[config.mk]
export PLATFORM = asap7
export DESIGN_NAME = ide_buffer_loader
export DESIGN_NICKNAME = d
export VERILOG_FILES = /design/src/rtl/ide_buffer_loader.sv
export SDC_FILE = /design/constraint.sdc
export NUM_CORES = 1
export LEC_CHECK = 0
export ABC_AREA = 0
export BUFFER_PORTS_ARGS = -buffer_cell BUFx2_ASAP7_75t_R
export CAP_MARGIN = 20
export CORE_AREA = 0.5 0.5 8.9 8.3
export CORNER = TC
export DETAILED_ROUTE_END_ITERATION = 8
export DIE_AREA = 0 0 9.4 8.8
export PLACE_DENSITY = 0.83
export SYNTH_ARGS = -nofsm -noshare
export SYNTH_HDL_FRONTEND = slang
export SYNTH_SLANG_ARGS = --single-unit
[constraint.sdc]
# times in ps, capacitances in fF
create_clock -name clk -period 570 [get_ports clk]
set_input_delay 28.5 -clock clk [delete_from_list [all_inputs] [get_ports clk]]
set_output_delay 28.5 -clock clk [all_outputs]
set_load 1 [all_outputs]
[src/rtl/ide_buffer_loader.sv]
// rtl/ide_buffer_loader.sv - sector fill engine and CPU-priority arbiter for the IDE buffer SRAM port
// Streams source bytes into the IDE data buffer, then arms iopos/iotarget/iocontrol.
module ide_buffer_loader #(
  parameter logic [3:0] IOCONTROL_REG = 4'h2,
  parameter logic [3:0] IOPOS_REG     = 4'h3,
  parameter logic [3:0] IOTARGET_REG  = 4'h5
) (
  input  logic       clk,
  input  logic       rst,
  input  logic [9:0] cpu_a,
  input  logic [7:0] cpu_d_in,
  output logic [7:0] cpu_d_out,
  input  logic       cpu_cs,
  input  logic       cpu_oe,
  input  logic       cpu_we,
  output logic       cpu_wait,
  output logic [9:0] ide_a,
  output logic [7:0] ide_d_out,
  input  logic [7:0] ide_d_in,
  output logic       ide_cs,
  output logic       ide_oe,
  output logic       ide_we,
  input  logic       ide_wait,
  input  logic [7:0] src_data,
  input  logic       src_valid,
  output logic       src_ready,
  input  logic       start,
  input  logic       abort,
  input  logic [7:0] len_words,
  input  logic [7:0] iocontrol_val,
  output logic       busy,
  output logic       done
);

  localparam logic [2:0] S_IDLE    = 3'd0;
  localparam logic [2:0] S_PREP    = 3'd1;
  localparam logic [2:0] S_FILL    = 3'd2;
  localparam logic [2:0] S_ARM_POS = 3'd3;
  localparam logic [2:0] S_ARM_TGT = 3'd4;
  localparam logic [2:0] S_ARM_CTL = 3'd5;

  logic [2:0] state;
  logic [8:0] byte_cnt;
  logic [7:0] len;
  logic [7:0] ctl_val;
  logic [9:0] eng_a;
  logic [7:0] eng_d;
  logic       eng_wr;
  logic       accept;
  logic       reg_state;

  always_comb begin
    eng_a = 10'h000;
    eng_d = 8'h00;
    case (state)
      S_PREP:    eng_a = {6'b0, IOCONTROL_REG};
      S_FILL:    begin eng_a = {1'b1, byte_cnt}; eng_d = src_data; end
      S_ARM_POS: eng_a = {6'b0, IOPOS_REG};
      S_ARM_TGT: begin eng_a = {6'b0, IOTARGET_REG}; eng_d = len; end
      S_ARM_CTL: begin eng_a = {6'b0, IOCONTROL_REG}; eng_d = ctl_val; end
      default:   eng_a = 10'h000;
    endcase
  end

  // Register writes retry every cycle until the CPU leaves the port; an abort drops the pending write.
  assign reg_state = (state == S_PREP) || (state == S_ARM_POS) ||
                     (state == S_ARM_TGT) || (state == S_ARM_CTL);
  assign src_ready = (state == S_FILL) && !cpu_cs;
  assign accept    = src_ready && src_valid;
  assign eng_wr    = !cpu_cs && !abort && (reg_state || ((state == S_FILL) && src_valid));
  assign done      = (state == S_ARM_CTL) && eng_wr;
  assign busy      = (state != S_IDLE);

  assign ide_a     = cpu_cs ? cpu_a    : eng_a;
  assign ide_d_out = cpu_cs ? cpu_d_in : eng_d;
  assign ide_cs    = cpu_cs ? 1'b1     : eng_wr;
  assign ide_oe    = cpu_cs ? cpu_oe   : 1'b0;
  assign ide_we    = cpu_cs ? cpu_we   : eng_wr;
  assign cpu_d_out = ide_d_in;
  assign cpu_wait  = cpu_cs && ide_wait;

  always_ff @(posedge clk or posedge rst) begin
    if (rst) begin
      state    <= S_IDLE;
      byte_cnt <= 9'd0;
      len      <= 8'h00;
      ctl_val  <= 8'h00;
    end else if (abort && state != S_IDLE) begin
      state <= S_IDLE;
    end else begin
      case (state)
        S_IDLE: if (start) begin
          len      <= len_words;
          ctl_val  <= iocontrol_val;
          byte_cnt <= 9'd0;
          state    <= S_PREP;
        end
        S_PREP:    if (eng_wr) state <= S_FILL;
        S_FILL: if (accept) begin
          byte_cnt <= byte_cnt + 9'd1;
          if (byte_cnt == {len, 1'b1}) state <= S_ARM_POS;
        end
        S_ARM_POS: if (eng_wr) state <= S_ARM_TGT;
        S_ARM_TGT: if (eng_wr) state <= S_ARM_CTL;
        S_ARM_CTL: if (eng_wr) state <= S_IDLE;
        default:   state <= S_IDLE;
      endcase
    end
  end

endmodule

[asap7_excerpts/config.mk]
# From asap7/config.mk (excerpt)
# A value set with ?= is a default, which the design's own settings replace.
export DONT_USE_CELLS          = *x1p*_ASAP7* *xp*_ASAP7*
export DONT_USE_CELLS          += SDF* ICG*
export MIN_ROUTING_LAYER       ?= M2
export MIN_CLK_ROUTING_LAYER   ?= M4
export MAX_ROUTING_LAYER       ?= M7
[asap7_excerpts/tech.lef]
# From asap7/lef/asap7_tech_1x_201209.lef (excerpt)
LAYER M1
  TYPE ROUTING ;
  DIRECTION VERTICAL ;
  PITCH 0.036 ;
  WIDTH 0.018 ;
END M1
LAYER M2
  TYPE ROUTING ;
  DIRECTION HORIZONTAL ;
  WIDTH 0.018 ;
  PITCH 0.045 0.036 ;
END M2
LAYER M3
  TYPE ROUTING ;
  DIRECTION VERTICAL ;
  PITCH 0.036 ;
  WIDTH 0.018 ;
END M3
LAYER M4
  TYPE ROUTING ;
  DIRECTION HORIZONTAL ;
  PITCH 0.048 ;
  WIDTH 0.024 ;
END M4
LAYER M5
  TYPE ROUTING ;
  DIRECTION VERTICAL ;
  PITCH 0.048 ;
  WIDTH 0.024 ;
END M5
LAYER M6
  TYPE ROUTING ;
  DIRECTION HORIZONTAL ;
  PITCH 0.064 ;
  WIDTH 0.032 ;
END M6
LAYER M7
  TYPE ROUTING ;
  DIRECTION VERTICAL ;
  PITCH 0.064 ;
  WIDTH 0.032 ;
  TYPE ROUTING ;
  DIRECTION VERTICAL ;
END M7
# From asap7/lef/asap7sc7p5t_28_R_1x_220121a.lef (excerpt)
SITE asap7sc7p5t
  CLASS CORE ;
  SIZE 0.054 BY 0.270 ;
END asap7sc7p5t
[asap7_excerpts/setRC.tcl]
# From asap7/setRC.tcl (excerpt)
# Resistance in kohm and capacitance in fF, per um of wire. Final timing uses extracted values instead.
set_layer_rc -layer M2 -resistance 4.62311E-02 -capacitance 1.84542E-01
set_layer_rc -layer M3 -resistance 3.63251E-02 -capacitance 1.53955E-01
set_layer_rc -layer M4 -resistance 2.03083E-02 -capacitance 1.89434E-01
set_layer_rc -layer M5 -resistance 1.93005E-02 -capacitance 1.71593E-01
set_layer_rc -layer M6 -resistance 1.18619E-02 -capacitance 1.76146E-01
set_layer_rc -layer M7 -resistance 1.25311E-02 -capacitance 1.47030E-01
set_wire_rc -signal -resistance 3.23151E-02 -capacitance 1.73323E-01
set_wire_rc -clock -resistance 5.13971E-02 -capacitance 1.44549E-01
[asap7_excerpts/cells.lib]
/* Parts of the Liberty data used for synthesis and timing (excerpt, values as in the source). It
   holds, for a selection of cell families, the type with the most instances after synthesis (run
   1). It also covers part of the worst setup path after layout (run 1). Some of that path's arcs
   have their delay table, with only the index points near the path's slews and loads. Of an arc's
   conditions, only those that set its delay on the path are kept. The other tables are samples, cut
   to their first index points. Units and nominal conditions, the same in each file, are given once.
   Other cells, attributes and tables are omitted. */
/* asap7/lib/NLDM/asap7sc7p5t_AO_RVT_TT_nldm_211120.lib.gz */
library (asap7sc7p5t_AO_RVT_TT_nldm_211120) {
  delay_model : table_lookup;
  capacitive_load_unit (1,ff);
  leakage_power_unit : "1pW";
  time_unit : "1ps";
  voltage_unit : "1V";
  nom_temperature : 25;
  nom_voltage : 0.7;
  operating_conditions (PVT_0P7V_25C) {
    process : 1;
    temperature : 25;
    voltage : 0.7;
  }
  lu_table_template (delay_template_7x7_x1) {
    variable_1 : input_net_transition;
    variable_2 : total_output_net_capacitance;
  }
  cell (AO21x1_ASAP7_75t_R) {
    area : 0.08748;
    leakage_power () {
      value : 121.333;
    }
    pin (Y) {
      direction : output;
      function : "(A1 * A2) + (B)";
    }
    pin (A1) {
      direction : input;
      capacitance : 0.556025;
      rise_capacitance : 0.556025;
      fall_capacitance : 0.547479;
    }
    pin (A2) {
      direction : input;
      capacitance : 0.57002;
      rise_capacitance : 0.57002;
      fall_capacitance : 0.56961;
    }
    pin (B) {
      direction : input;
      capacitance : 0.570737;
      rise_capacitance : 0.56451;
      fall_capacitance : 0.570737;
    }
  }
  cell (AO221x1_ASAP7_75t_R) {
    area : 0.1458;
    pin (Y) {
      direction : output;
      function : "(A1 * A2) + (B1 * B2) + (C)";
      timing () {
        related_pin : "A1";
        timing_sense : positive_unate;
        timing_type : combinational;
        when : "(A2 * !B1 * !B2 * !C)";
        cell_rise (delay_template_7x7_x1) {
          index_1 ("160, 320");
          index_2 ("5.76, 11.52, 23.04");
          values ( \
            "82.3167, 105.353, 151.055", \
            "101.157, 124.164, 169.796" \
          );
        }
      }
    }
    pin (A1) {
      direction : input;
      capacitance : 0.47191;
      rise_capacitance : 0.464921;
      fall_capacitance : 0.47191;
    }
    pin (A2) {
      direction : input;
      capacitance : 0.437606;
      rise_capacitance : 0.435392;
      fall_capacitance : 0.437606;
    }
    pin (B1) {
      direction : input;
      capacitance : 0.517836;
      rise_capacitance : 0.517645;
      fall_capacitance : 0.517836;
    }
    pin (B2) {
      direction : input;
      capacitance : 0.484954;
      rise_capacitance : 0.484954;
      fall_capacitance : 0.479405;
    }
    pin (C) {
      direction : input;
      capacitance : 0.481658;
      rise_capacitance : 0.475252;
      fall_capacitance : 0.481658;
    }
  }
}
/* asap7/lib/NLDM/asap7sc7p5t_INVBUF_RVT_TT_nldm_220122.lib.gz */
library (asap7sc7p5t_INVBUF_RVT_TT_nldm_211120) {
  cell (BUFx2_ASAP7_75t_R) {
    area : 0.0729;
    leakage_power () {
      value : 136.426;
    }
    pin (Y) {
      direction : output;
      function : "A";
    }
    pin (A) {
      direction : input;
      capacitance : 0.534279;
      rise_capacitance : 0.534279;
      fall_capacitance : 0.53423;
    }
  }
}
/* asap7/lib/NLDM/asap7sc7p5t_OA_RVT_TT_nldm_211120.lib.gz */
library (asap7sc7p5t_OA_RVT_TT_nldm_211120) {
  cell (OA21x2_ASAP7_75t_R) {
    area : 0.10206;
    leakage_power () {
      value : 177.822;
    }
    pin (Y) {
      direction : output;
      function : "(A1 * B) + (A2 * B)";
    }
    pin (A1) {
      direction : input;
      capacitance : 0.554684;
      rise_capacitance : 0.547145;
      fall_capacitance : 0.554684;
    }
    pin (A2) {
      direction : input;
      capacitance : 0.584891;
      rise_capacitance : 0.583924;
      fall_capacitance : 0.584891;
    }
    pin (B) {
      direction : input;
      capacitance : 0.572654;
      rise_capacitance : 0.572654;
      fall_capacitance : 0.565111;
    }
  }
}
/* asap7/lib/NLDM/asap7sc7p5t_SEQ_RVT_TT_nldm_220123.lib */
library (asap7sc7p5t_SEQ_RVT_TT_nldm_220123) {
  lu_table_template (delay_template_7x7) {
    variable_1 : input_net_transition;
    variable_2 : total_output_net_capacitance;
  }
  power_lut_template (passive_power_template_7x1) {
    variable_1 : input_transition_time;
  }
  cell (DFFASRHQNx1_ASAP7_75t_R) {
    area : 0.37908;
    leakage_power () {
      value : 288.555;
    }
    pin (QN) {
      direction : output;
      function : "IQN";
      timing () {
        related_pin : "CLK";
        timing_sense : non_unate;
        timing_type : rising_edge;
        cell_fall (delay_template_7x7) {
          index_1 ("40, 80, 160");
          index_2 ("2.88, 5.76, 11.52, 23.04");
          values ( \
            "77.9739, 91.4094, 113.046, 151.79", \
            "86.1947, 99.6339, 121.274, 160.028", \
            "97.4044, 110.844, 132.466, 171.227" \
          );
        }
      }
    }
    pin (CLK) {
      direction : input;
      capacitance : 0.462899;
      rise_capacitance : 0.462899;
      fall_capacitance : 0.461096;
      internal_power () {
        when : "(!D * !RESETN * !SETN * !QN)";
        rise_power (passive_power_template_7x1) {
          index_1 ("5, 10, 20");
          values ( \
            "0.267014, 0.264108, 0.259228" \
          );
        }
      }
    }
    pin (D) {
      direction : input;
      capacitance : 0.561679;
      rise_capacitance : 0.561679;
      fall_capacitance : 0.558755;
    }
    pin (RESETN) {
      direction : input;
      capacitance : 0.73979;
      rise_capacitance : 0.73979;
      fall_capacitance : 0.737324;
    }
    pin (SETN) {
      direction : input;
      capacitance : 1.07945;
      rise_capacitance : 1.07724;
      fall_capacitance : 1.07945;
    }
    ff (IQN,IQNN) {
      clear : "!SETN";
      clocked_on : "CLK";
      next_state : "!D";
      preset : "!RESETN";
    }
  }
}
/* asap7/lib/NLDM/asap7sc7p5t_SIMPLE_RVT_TT_nldm_211120.lib.gz */
library (asap7sc7p5t_SIMPLE_RVT_TT_nldm_211120) {
  lu_table_template (delay_template_7x7_x1) {
    variable_1 : input_net_transition;
    variable_2 : total_output_net_capacitance;
  }
  cell (AND3x2_ASAP7_75t_R) {
    area : 0.10206;
    pin (Y) {
      direction : output;
      function : "(A * B * C)";
      timing () {
        related_pin : "B";
        timing_sense : positive_unate;
        timing_type : combinational;
        cell_rise (delay_template_7x7_x1) {
          index_1 ("10, 20");
          index_2 ("1.44, 2.88, 5.76");
          values ( \
            "29.0595, 33.2905, 40.3121", \
            "31.3807, 35.5937, 42.6091" \
          );
        }
      }
    }
    pin (A) {
      direction : input;
      capacitance : 0.590458;
      rise_capacitance : 0.589166;
      fall_capacitance : 0.590458;
    }
    pin (B) {
      direction : input;
      capacitance : 0.550805;
      rise_capacitance : 0.550805;
      fall_capacitance : 0.539369;
    }
    pin (C) {
      direction : input;
      capacitance : 0.584114;
      rise_capacitance : 0.584114;
      fall_capacitance : 0.571866;
    }
  }
  cell (NAND2x1_ASAP7_75t_R) {
    area : 0.08748;
    leakage_power () {
      value : 91.2355;
    }
    pin (Y) {
      direction : output;
      function : "(!A) + (!B)";
    }
    pin (A) {
      direction : input;
      capacitance : 0.990183;
      rise_capacitance : 0.990183;
      fall_capacitance : 0.953971;
    }
    pin (B) {
      direction : input;
      capacitance : 0.990331;
      rise_capacitance : 0.988843;
      fall_capacitance : 0.990331;
    }
  }
  cell (NAND2x2_ASAP7_75t_R) {
    area : 0.1458;
    pin (Y) {
      direction : output;
      function : "(!A) + (!B)";
      timing () {
        related_pin : "B";
        timing_sense : negative_unate;
        timing_type : combinational;
        cell_rise (delay_template_7x7_x1) {
          index_1 ("20, 40, 80");
          index_2 ("23.04, 46.08");
          values ( \
            "57.3793, 103.087", \
            "64.8345, 110.384", \
            "79.8764, 125.16" \
          );
        }
      }
    }
    pin (A) {
      direction : input;
      capacitance : 1.92205;
      rise_capacitance : 1.92205;
      fall_capacitance : 1.84754;
    }
    pin (B) {
      direction : input;
      capacitance : 2.03952;
      rise_capacitance : 2.03814;
      fall_capacitance : 2.03952;
    }
  }
  cell (OR3x1_ASAP7_75t_R) {
    area : 0.08748;
    pin (Y) {
      direction : output;
      function : "(A) + (B) + (C)";
      timing () {
        related_pin : "B";
        timing_sense : positive_unate;
        timing_type : combinational;
        cell_rise (delay_template_7x7_x1) {
          index_1 ("20, 40, 80");
          index_2 ("0.72, 1.44");
          values ( \
            "18.5964, 21.6863", \
            "22.7478, 25.8686", \
            "28.2969, 31.4438" \
          );
        }
      }
    }
    pin (A) {
      direction : input;
      capacitance : 0.591509;
      rise_capacitance : 0.591509;
      fall_capacitance : 0.589412;
    }
    pin (B) {
      direction : input;
      capacitance : 0.553062;
      rise_capacitance : 0.541743;
      fall_capacitance : 0.553062;
    }
    pin (C) {
      direction : input;
      capacitance : 0.553348;
      rise_capacitance : 0.540973;
      fall_capacitance : 0.553348;
    }
  }
}
The excerpt's cells in the synthesized netlist (run 1)
instances and area
  cell type                      number  total area (um^2)
  DFFASRHQNx1                    28      10.614
  OA21x2                         28      2.858
  BUFx2                          21      1.531
  AO21x1                         17      1.487
  NAND2x1                        15      1.312
  AO221x1                        13      1.895
  OR3x1                          6       0.525
  AND3x2                         3       0.306
  NAND2x2                        1       0.146
  types not in the excerpt (29)  99      10.089
  total                          231     30.764

Cell delays on the worst setup path of the routed design (run 1)
Loads are pin plus wire capacitance. Wire resistance can move a delay away from a plain table lookup.

start of the path
  path kind = register to register
  clock arrival at the launching flip-flop = 51.9 ps

arc by arc
  cell type    arc        edges         input wire delay (ps)  slew at the input (ps)  fanout  load capacitance (fF)  cell delay (ps)
  DFFASRHQNx1  CLK to QN  rise to fall  0.0                    47.1                    13      8.90                   104.0
  AND3x2       A to Y     fall to fall  1.4                    80.8                    6       5.56                   43.3
  NAND2x2      B to Y     fall to rise  0.9                    25.4                    42      34.57                  71.0
  AO221x1      A1 to Y    rise to rise  21.5                   186.3                   8       7.82                   93.3
  OR3x1        B to Y     rise to rise  0.6                    78.0                    1       0.66                   27.7
  AND3x2       B to Y     rise to rise  0.1                    10.6                    1       0.65                   26.9

end of the path
  data arrival time = 442.7 ps
  data required time = 603.9 ps
  slack = 161.2 ps

==> impl_metrics.py, run 1 <==
metrics = {
    "outcome": {
        "status": "complete, no violations",
    },
    "setup_path": {
        "crit_type": "register to register",
        "cp-start-kind": "register",
        "path_max_fanout": 42,
        "cp.arrival_ps": 443,
        "reg2reg_depth": 5,
        "critPathRequiredTime_ps": 604,
        "end_kind": "register",
    },
    "timing": {
        "slew_headroom_pct": 26.35,
        "rsz0062_at_grt": "no",
        "setup_tns_ps": 0,
        "period_needed_ps": 408.8,
        "worstMarginPinSlew_ps": 235.7,
        "finalHoldViolations": 0,
        "finalClockSkew_ps": 5.965,
        "min_period_over_period_pct": 71.72,
        "fmax_mhz": 2446,
        "maxSlewViolCount": 0,
        "setup_violations": 0,
    },
    "global_routing": {
        "grt_util_all_layers_pct": 9.745,
        "grt_max_degree": 43,
        "grt_overflow": 0,
        "grt_pass1_vias": 2326,
        "grt_pass1_wl_mm": 1.040,
    },
    "synthesis": {
        "yosysSeqAreaShare_pct": 34.50,
        "synth_compound_area_share_pct": 30.81,
        "synthArstFlopShare_pct": 100.0,
        "ys_types": 38,
        "ys_ff_latch": 28,
        "synth_ff_type": "DFFASRHQNx1",
        "synth_fa_ha_area_share_pct": 0.4265,
        "ys.warnings.count": 1,
        "yosys.area_share.simple_pct": 20.28,
        "synth_comb_area_leader": "compound AO/OA/AOI/OAI gates",
        "netlist_area_um2": 30.76,
        "synth_xor_area_share_pct": 4.265,
        "synthCells": 231,
        "postSynthAreaPerCell_um2": 0.1332,
    },
    "placed_design": {
        "placed_area_um2": 36.93,
        "io_buffer_count": 75,
        "post-dp-hpwl_um": 490.5,
        "globalplace.congestion": 0.5374,
    },
    "die": {
        "rows": 28,
        "core-area_um2": 62.87,
        "io_pins": 92,
        "die_area_um2": 82.72,
        "die_w_um": 9.400,
        "die_h_um": 8.800,
        "start_util_pct": 48.93,
    },
    "layout": {
        "syn2layout_area_growth_pct": 25.12,
        "n_antenna_cell": 0,
        "num-fill-cells": 343,
        "finalInstanceArea_um2": 38.49,
        "final_nets": 388,
        "layout-drive-gt1-share_pct": 48.48,
        "fin_util_pct": 61.22,
    },
    "worst_hold_path": {
        "hold_class": "primary input to register",
        "hold_depth": 3,
    },
    "detailed_routing": {
        "drtAntennaViolNets": 0,
        "vias_per_cell": 6.573,
        "remaining_drc_errors": 0,
        "drt-initial-drc-count": 41,
        "wire_per_inst_um": 1.693,
        "drtPass1Iterations": 4,
        "vias": 2524,
        "m3_length_um": 310,
        "wl_m2_um": 235,
        "drt-total-wl_um": 650,
        "wl_m4_um": 90,
    },
    "pwr": {
        "vdd.ir_drop.worst_v": 0.001645,
        "power.density_nw_per_um2": 7970,
        "leakage_nw": 26.95,
    },
    "clocking": {
        "cts_made_buffers": 3,
        "clockBufferDepth": 2,
        "post_cts_resized": 0,
        "cts_tree": "built",
        "h-tree-depth": 1,
        "clockRootBuffer": "BUFx2",
        "clkTransAtPathRegs_ps": 47,
        "cts.sink_count": 28,
        "clk_latency_ps": 52,
    },
    "job": {
        "max_cap_viol_count": 0,
    },
}
## layout make-up
type / count / area (um^2) / area share, %
Clock buffer: 4 / 0.3937 / 1.023
Inverter: 16 / 0.7436 / 1.932
Multi-Input combinational cell: 160 / 17.16 / 44.58
Sequential cell: 28 / 10.61 / 27.58
Tap cell: 56 / 1.633 / 4.242
Tie cell: 28 / 1.225 / 3.182
Timing Repair Buffer: 92 / 6.721 / 17.46
## through the flow
step	hold WS [ps]	cells	power [mW]	setup WS, ps
2_1_floorplan	39.17	258	0.2607	304.0
3_3_place_gp	55.63	364	0.2760	189.1
3_5_place_dp	55.72	364	0.2785	182.7
4_1_cts	5.438	384	0.3072	174.9
5_1_grt	2.714	384	0.3184	152.4
6_report	5.268	384	0.3068	161.2
## power breakdown
group          internal [mW]  switching (mW)
clock                 0.0114          0.0168
sequential            0.0824          0.0247
combinational         0.0915          0.0800
total                  0.185           0.121
## logic make-up (layout without fill, tap and decap cells)
group           count (synthesis)  after routing
flops                          28             28
xor+xnor                        8              8
buf+inv                        42            112
simple gates                   67             67
other cells                     1             28
fa+ha+maj                       1              1
compound gates                 84             84
## cell usage after synthesis (2+ instances only)
cell type,n,area [um^2]
OA211x2,3,0.3499
BUFx6f,4,0.5832
OAI21x1,13,1.516
OR5x1,2,0.2333
INVx1,14,0.6124
DFFASRHQNx1,28,10.61
AO221x1,13,1.895
OA21x2,28,2.858
OR4x1,3,0.3062
AND3x2,3,0.3062
NAND2x1,15,1.312
AND3x1,9,0.7873
OR3x1,6,0.5249
BUFx2,21,1.531
AO21x1,17,1.487
XOR2x2,4,0.6415
OR2x2,7,0.6124
AO32x1,2,0.2333
AND2x2,9,0.7873
XNOR2x2,2,0.3208
AO22x1,4,0.5249
NOR2x1,5,0.4374
AND4x1,4,0.4082
## worst paths after layout
| kind | startpoint | slack (ps) | endpoint |
|---|---|---|---|
| max reg2reg | state[2]$_DFFE_PP0P_ | 161 | byte_cnt[4]$_DFFE_PP0P_ |
| min in group asynchronous | rst | 28 | ctl_val[0]$_DFFE_PP0P_ |
| max | state[2]$_DFFE_PP0P_ | 161 | byte_cnt[4]$_DFFE_PP0P_ |
| min | iocontrol_val[1] | 5 | ctl_val[1]$_DFFE_PP0P_ |
| max in group asynchronous | rst | 499 | byte_cnt[4]$_DFFE_PP0P_ |
| min reg2reg | ctl_val[3]$_DFFE_PP0P_ | 67 | ctl_val[3]$_DFFE_PP0P_ |
## worst max-delay path, stage by stage (launching register included)
cell	delay [ps]
DFFASRHQNx1	104
AND3x2	43
NAND2x2	71
AO221x1	93
OR3x1	28
AND3x2	27
## flip-flops by register name, indices dropped and copies added, names as in the netlist
signal and flops:
len 8, byte_cnt 9, state 3, ctl_val 8
## what timing repair did
action                                  CTS  global route
setup buffers                             0             0
endpoints found under the setup margin    0             0
hold buffers                             16             0
hold endpoints to repair                 16             0
## layout by cell type, fill, tap and decap left out, types with 2 or more instances in the layout
master / n
AND2x2: 9
AND3x1: 9
AND3x2: 3
AND4x1: 4
AO21x1: 17
AO221x1: 13
AO22x1: 4
AO32x1: 2
BUFx2: 94
DFFASRHQNx1: 28
INVx1: 14
NAND2x1: 15
NOR2x1: 5
OA211x2: 3
OA21x2: 28
OAI21x1: 13
OR2x2: 7
OR3x1: 6
OR4x1: 3
OR5x1: 2
TIEHIx1: 28
XNOR2x2: 2
XOR2x2: 4
## routing by layer
layer	vias to the layer above	share of wire (%)	track usage (%)
M4	33	14	2.754
M2	1324	36	22.84
M7	-	0	0
M5	2	2.2	2.134
M6	0	0	0.08439
M3	186	48	19.52
M1	979	-	-
No activity file was read; power rests on OpenSTA's default activity.
==> inputs of run 2 (changes only) <==
==> constraint.sdc (replaced) <==
# times in ps, capacitances in fF
create_clock -name clk -period 390 [get_ports clk]
set_input_delay 19.5 -clock clk [delete_from_list [all_inputs] [get_ports clk]]
set_output_delay 19.5 -clock clk [all_outputs]
set_load 1 [all_outputs]
==> run 2 against run 1 <==
- first-iteration DRC count grew 39%
- sequential share of layout area shrank 1.2 points
- die area is the same
- combinational power grew 51%
- critical path type is now register to primary output
- register-to-register slack lost 94 ps
- flip-flop and latch count is the same
- final area grew 4.6%
- worst setup slack lost 130 ps
- clock skew shrank 0.44 ps
- critical path depth grew 1
==> impl_metrics.py, run 2 (synthesized netlist as in run 1, its figures left out) <==
metrics = {
    "outcome": {
        "status": "complete, no violations",
    },
    "global_routing": {
        "grt_pass1_vias": 2540,
        "grt_max_degree": 31,
        "grt_pass1_wl_mm": 1.156,
        "grt_overflow": 0,
        "grt_util_all_layers_pct": 10.77,
    },
    "detailed_routing": {
        "remaining_drc_errors": 0,
        "drt-total-wl_um": 698,
        "m3_length_um": 331,
        "drtPass1Iterations": 5,
        "wl_m2_um": 241,
        "drtAntennaViolNets": 0,
        "wl_m4_um": 107,
        "wire_per_inst_um": 1.715,
        "vias_per_cell": 6.671,
        "vias": 2715,
        "drt-initial-drc-count": 57,
    },
    "timing": {
        "worstMarginPinSlew_ps": 237.6,
        "fmax_mhz": 2751,
        "finalHoldViolations": 0,
        "slew_headroom_pct": 25.74,
        "period_needed_ps": 363.4,
        "setup_violations": 0,
        "min_period_over_period_pct": 93.19,
        "setup_tns_ps": 0,
        "maxSlewViolCount": 0,
        "finalClockSkew_ps": 5.522,
        "rsz0062_at_grt": "no",
    },
    "setup_path": {
        "end_kind": "primary output",
        "slowest_delay_ps": 103,
        "path_max_fanout": 17,
        "crit_type": "register to primary output",
        "cp.arrival_ps": 344,
        "path_cells": "INVx2 -> AND3x1 -> BUFx3 -> AO221x1 -> OA21x2 -> BUFx2",
        "cp-start-kind": "register",
        "rrSetupSlack_ps": 67,
        "cpMaxStageDelayCell": "DFFASRHQNx1",
        "critPathRequiredTime_ps": 371,
        "r2r_end": "byte_cnt[4]$_DFFE_PP0P_",
        "reg2reg_depth": 5,
        "r2r_start": "state[2]$_DFFE_PP0P_",
    },
    "pwr": {
        "p_sw_uw": 181.6,
        "vdd.ir_drop.worst_v": 0.002920,
        "power.density_nw_per_um2": 11450,
        "netSwitchingFraction_pct": 39.38,
        "leakage_nw": 28.91,
        "pwr-share-comb_pct": 56.4,
        "p_int_uw": 279.4,
        "seqPwrFrac_pct": 34.7,
        "p_clk_share_pct": 9.0,
    },
    "die": {
        "die_h_um": 8.800,
        "io_pins": 92,
        "core-area_um2": 62.87,
        "die_w_um": 9.400,
        "start_util_pct": 48.93,
        "die_area_um2": 82.72,
        "rows": 28,
    },
    "layout": {
        "finalInstanceArea_um2": 40.26,
        "layout_commonest_cell": "BUFx2",
        "layout-drive-gt1-share_pct": 51.85,
        "syn2layout_area_growth_pct": 30.85,
        "largest_reg_flops": 9,
        "reg_top3": "byte_cnt: 9 flops, ctl_val: 8 flops, len: 8 flops",
        "n_antenna_cell": 0,
        "top_register": "byte_cnt",
        "final_nets": 411,
        "final_cell_mix": "BUFx2 (111), OA21x2 (28), DFFASRHQNx1 (28), TIEHIx1 (28), AO21x1 (17)",
    },
    "worst_hold_path": {
        "hold_end": "ctl_val[3]$_DFFE_PP0P_",
        "hold_depth": 4,
        "hold_class": "primary input to register",
        "min_from": "iocontrol_val[3]",
    },
    "job": {
        "max_cap_viol_count": 0,
    },
    "clocking": {
        "clkTransAtPathRegs_ps": 47,
        "cts.sink_count": 28,
        "clockRootBuffer": "BUFx2",
        "clk_latency_ps": 52,
        "cts_tree": "built",
        "h-tree-depth": 1,
        "clockBufferDepth": 2,
        "post_cts_resized": 0,
        "cts_setup_buffers": 0,
        "cts_made_buffers": 3,
    },
    "placed_design": {
        "io_buffer_count": 75,
        "placed_area_um2": 37.46,
        "globalplace.congestion": 0.5376,
        "post-dp-hpwl_um": 509.7,
    },
}
-- run 2: cell count changes in the layout (fill, tap and decap cells not counted), sizes merged --
cell  previous run  this run
BUF             96       119
-- run 2: per-layer routing --
layer	track usage [%]	up-vias	part of all wire [%]
M1	-	1026	-
M2	25.15	1413	35
M3	21.48	235	47
M4	3.255	37	15
M5	2.343	4	2.6
M6	0.08439	0	0
M7	0	-	0
-- run 2: what timing repair did --
item | 4_1_cts | 5_1_grt
setup endpoints to repair | 0 | 0
hold endpoints to repair | 17 | 0
hold buffers | 33 | 0
-- run 2: area by class of cell --
| type | instances | area, um^2 |
|---|---|---|
| fillers | 337 | 22.61 |
| multi-input cells | 160 | 17.16 |
| flip-flops and latches | 28 | 10.61 |
| repair buffers | 115 | 8.486 |
| well taps | 56 | 1.633 |
| tie cells | 28 | 1.225 |
| inverters | 16 | 0.7436 |
| clock buffers | 4 | 0.3937 |
-- run 2: worst max-delay path by stage --
stage	start	end	slack, ps	depth (start not counted)
floorplan	byte_cnt[2]$_DFFE_PP0P_	byte_cnt[6]$_DFFE_PP0P_	124	5
global placement	state[2]$_DFFE_PP0P_	byte_cnt[4]$_DFFE_PP0P_	82	5
detailed placement	state[2]$_DFFE_PP0P_	byte_cnt[4]$_DFFE_PP0P_	78	5
CTS	state[1]$_DFFE_PP0P_	ide_d_out[3]	30	6
global route	state[1]$_DFFE_PP0P_	ide_d_out[3]	15	6
finish	state[1]$_DFFE_PP0P_	ide_d_out[3]	27	6
-- run 2: stage by stage --
stage / cells / setup WS [ps] / utilization (%) / hold WS [ps] / power [mW]
finish: 407 / 26.56 / 64.03 / 14.45 / 0.4610
global route: 407 / 14.97 / 64.03 / 11.27 / 0.4790
CTS: 407 / 30.01 / 64.03 / 13.43 / 0.4603
detailed placement: 370 / 77.82 / 59.58 / 39.02 / 0.4155
global placement: 370 / 82.35 / 59.58 / 39.02 / 0.4121
floorplan: 258 / 124.0 / - / 30.17 / 0.3811
-- run 2: worst max-delay path: cells and delay by family (launching register included) --
family | cells | cell delay [ps]
flops | 1 | 103
buf+inv | 3 | 88
compound gates | 2 | 58
simple gates | 1 | 40
-- run 2: power by group through the flow --
stage	logic [mW]	registers (mW)	clock network [mW]
global placement	0.250	0.162	0
global route	0.273	0.163	0.0438
CTS	0.259	0.160	0.0419
detailed placement	0.253	0.163	0
floorplan	0.233	0.148	0
finish	0.260	0.160	0.0413
==> inputs of run 3 (changes only) <==
--- a/config.mk
+++ b/config.mk
@@ -8,11 +8,12 @@
 export ABC_AREA = 0
 export BUFFER_PORTS_ARGS = -buffer_cell BUFx2_ASAP7_75t_R
 export CAP_MARGIN = 20
-export CORE_AREA = 0.5 0.5 8.9 8.3
+export CORE_AREA = 1 1 9.4 8.8
 export CORNER = TC
 export DETAILED_ROUTE_END_ITERATION = 8
-export DIE_AREA = 0 0 9.4 8.8
-export PLACE_DENSITY = 0.83
+export DIE_AREA = 0 0 10.4 9.8
+export GPL_TIMING_DRIVEN = 0
+export PLACE_DENSITY_LB_ADDON = 0.08
 export SYNTH_ARGS = -nofsm -noshare
 export SYNTH_HDL_FRONTEND = slang
 export SYNTH_SLANG_ARGS = --single-unit
==> run 3 against run 2 <==
- critical path depth increased by 2
- register-to-register slack improved by 36 ps
- critical endpoint is now ide_d_out[6]
- core utilization rose by 2.9 points
- critical path type unchanged
- sequential power is 6% lower
- non-clock buffer count is 26 higher
- worst hold slack got worse by 12 ps
- power increased by 3.5%
- clock power hardly changed
- sequential share of layout area down 1.3 points
- final area increased by 5.2%
==> impl_metrics.py, run 3 (synthesized netlist as in run 1, its figures left out) <==
metrics = {
    "setup_path": {
        "path_max_fanout": 10,
        "path_buf_inv": 5,
        "cp-start-kind": "register",
        "crit_family": "buffers and inverters",
        "end_kind": "primary output",
        "critPathRequiredTime_ps": 371,
        "cp.arrival_ps": 340,
        "path_cells": "BUFx6f -> INVx2 -> AND3x1 -> BUFx3 -> BUFx2 -> AO221x1 -> OA21x2 -> BUFx2",
        "rrSetupSlack_ps": 103,
        "cpMaxStageDelayCell": "DFFASRHQNx1",
        "crit_type": "register to primary output",
        "slowest_delay_ps": 73,
        "crit_top_cell": "BUFx2",
    },
    "timing": {
        "slew_headroom_pct": 23.84,
        "timing.final.ws_setup_ps": 30.22,
        "period_needed_ps": 359.8,
        "worstMarginPinSlew_ps": 243.7,
        "setup_violations": 0,
        "min_period_over_period_pct": 92.25,
        "finalClockSkew_ps": 5.070,
        "fmax_mhz": 2779,
        "finalHoldViolations": 0,
        "rsz0062_at_grt": "no",
        "maxSlewViolCount": 0,
        "setup_tns_ps": 0,
    },
    "placed_design": {
        "globalplace.congestion": 0.5591,
        "placed_area_um2": 39.63,
        "post-dp-hpwl_um": 580.9,
        "io_buffer_count": 83,
        "post-place-ws_ps": 99.82,
    },
    "die": {
        "core-area_um2": 63.28,
        "die_w_um": 10.40,
        "die_h_um": 9.800,
        "rows": 28,
        "start_util_pct": 48.62,
        "die_area_um2": 101.9,
        "io_pins": 92,
    },
    "layout": {
        "final_cell_mix": "BUFx2 (139), OA21x2 (28), DFFASRHQNx1 (28), TIEHIx1 (28), AO21x1 (17)",
        "final_nets": 437,
        "reg_top3": "byte_cnt: 9 flops, ctl_val: 8 flops, len: 8 flops",
        "top_register": "byte_cnt",
        "syn2layout_area_growth_pct": 37.68,
        "fin_util_pct": 66.94,
        "layout-drive-gt1-share_pct": 55.17,
        "layout_commonest_cell": "BUFx2",
        "largest_reg_flops": 9,
        "finalInstanceArea_um2": 42.35,
        "n_antenna_cell": 0,
    },
    "detailed_routing": {
        "wire_per_inst_um": 1.760,
        "vias_per_cell": 6.344,
        "drt-total-wl_um": 762,
        "drt-initial-drc-count": 60,
        "vias": 2747,
        "remaining_drc_errors": 0,
        "m3_length_um": 339,
        "drtAntennaViolNets": 0,
        "drtPass1Iterations": 4,
        "wl_m4_um": 107,
        "wl_m2_um": 285,
    },
    "clocking": {
        "clkTransAtPathRegs_ps": 46,
        "post_cts_resized": 0,
        "clockBufferDepth": 2,
        "clk_latency_ps": 52,
        "cts_made_buffers": 3,
        "cts_tree": "built",
        "clockRootBuffer": "BUFx2",
        "holdBufCountCts": 32,
        "cts.sink_count": 28,
        "h-tree-depth": 1,
        "cts_setup_buffers": 0,
    },
    "global_routing": {
        "grt_overflow": 0,
        "grt_pass1_vias": 2599,
        "grt_util_all_layers_pct": 9.152,
        "grt_max_degree": 29,
        "grt_pass1_wl_mm": 1.218,
    },
    "pwr": {
        "leakage_nw": 31.49,
        "power.density_nw_per_um2": 11260,
        "vdd.ir_drop.worst_v": 0.003265,
        "power_uw": 477.1,
    },
    "outcome": {
        "status": "complete, no violations",
    },
    "job": {
        "max_cap_viol_count": 0,
    },
    "worst_hold_path": {
        "hold_class": "primary input to register",
    },
}
==> run 3: cell count changes in the layout (fill, tap and decap cells not counted), sizes merged <==
cell | previous run | this run
BUF | 119 | 145
==> run 3: worst register-to-register path, stage by stage, from the launching register on <==
cell         delay (ps)
DFFASRHQNx1          90
OR4x1                55
OR3x1                32
AO221x1              41
XOR2x2               40
AND2x2               19
==> run 3: worst paths after layout <==
kind	from	endpoint	cells past startpoint
min in group asynchronous	rst	ctl_val[5]$_DFFE_PP0P_	2
min	cpu_cs	state[2]$_DFFE_PP0P_	3
max in group asynchronous	rst	byte_cnt[5]$_DFFE_PP0P_	2
max reg2reg	byte_cnt[2]$_DFFE_PP0P_	byte_cnt[6]$_DFFE_PP0P_	5
max	state[1]$_DFFE_PP0P_	ide_d_out[6]	8
min reg2reg	ctl_val[7]$_DFFE_PP0P_	ctl_val[7]$_DFFE_PP0P_	2
==> run 3: cell type report <==
cell class	instances	area [um^2]
Timing Repair Buffer	115	8.384
Sequential cell	28	10.61
Inverter	16	0.7436
Tap cell	56	1.633
Multi-Input combinational cell	160	17.16
Buffer	26	2.202
Tie cell	28	1.225
Clock buffer	4	0.3937
Fill cell	397	20.92
==> run 3: layer usage <==
layer	global-route usage, %	share of wire [%]	vias to the layer above
M1	-	-	1077
M2	21.50	37	1409
M3	17.14	44	224
M4	3.466	14	37
M5	2.735	3.8	0
M6	0	0	0
M7	0	0	-
==> run 3: stage by stage <==
step / std cells / hold WS, ps
after floorplan: 258 / 30.17
after global placement: 397 / 46.63
after detailed placement: 397 / 46.75
after CTS: 433 / 1.014
after global routing: 433 / 0.8285
final: 433 / 2.134
==> run 3: power breakdown <==
group	leakage, nW	internal [mW]	switching [mW]
clock	0.443	0.0166	0.0248
sequential	4.82	0.120	0.0302
combinational	26.2	0.154	0.131
total	31.5	0.291	0.186
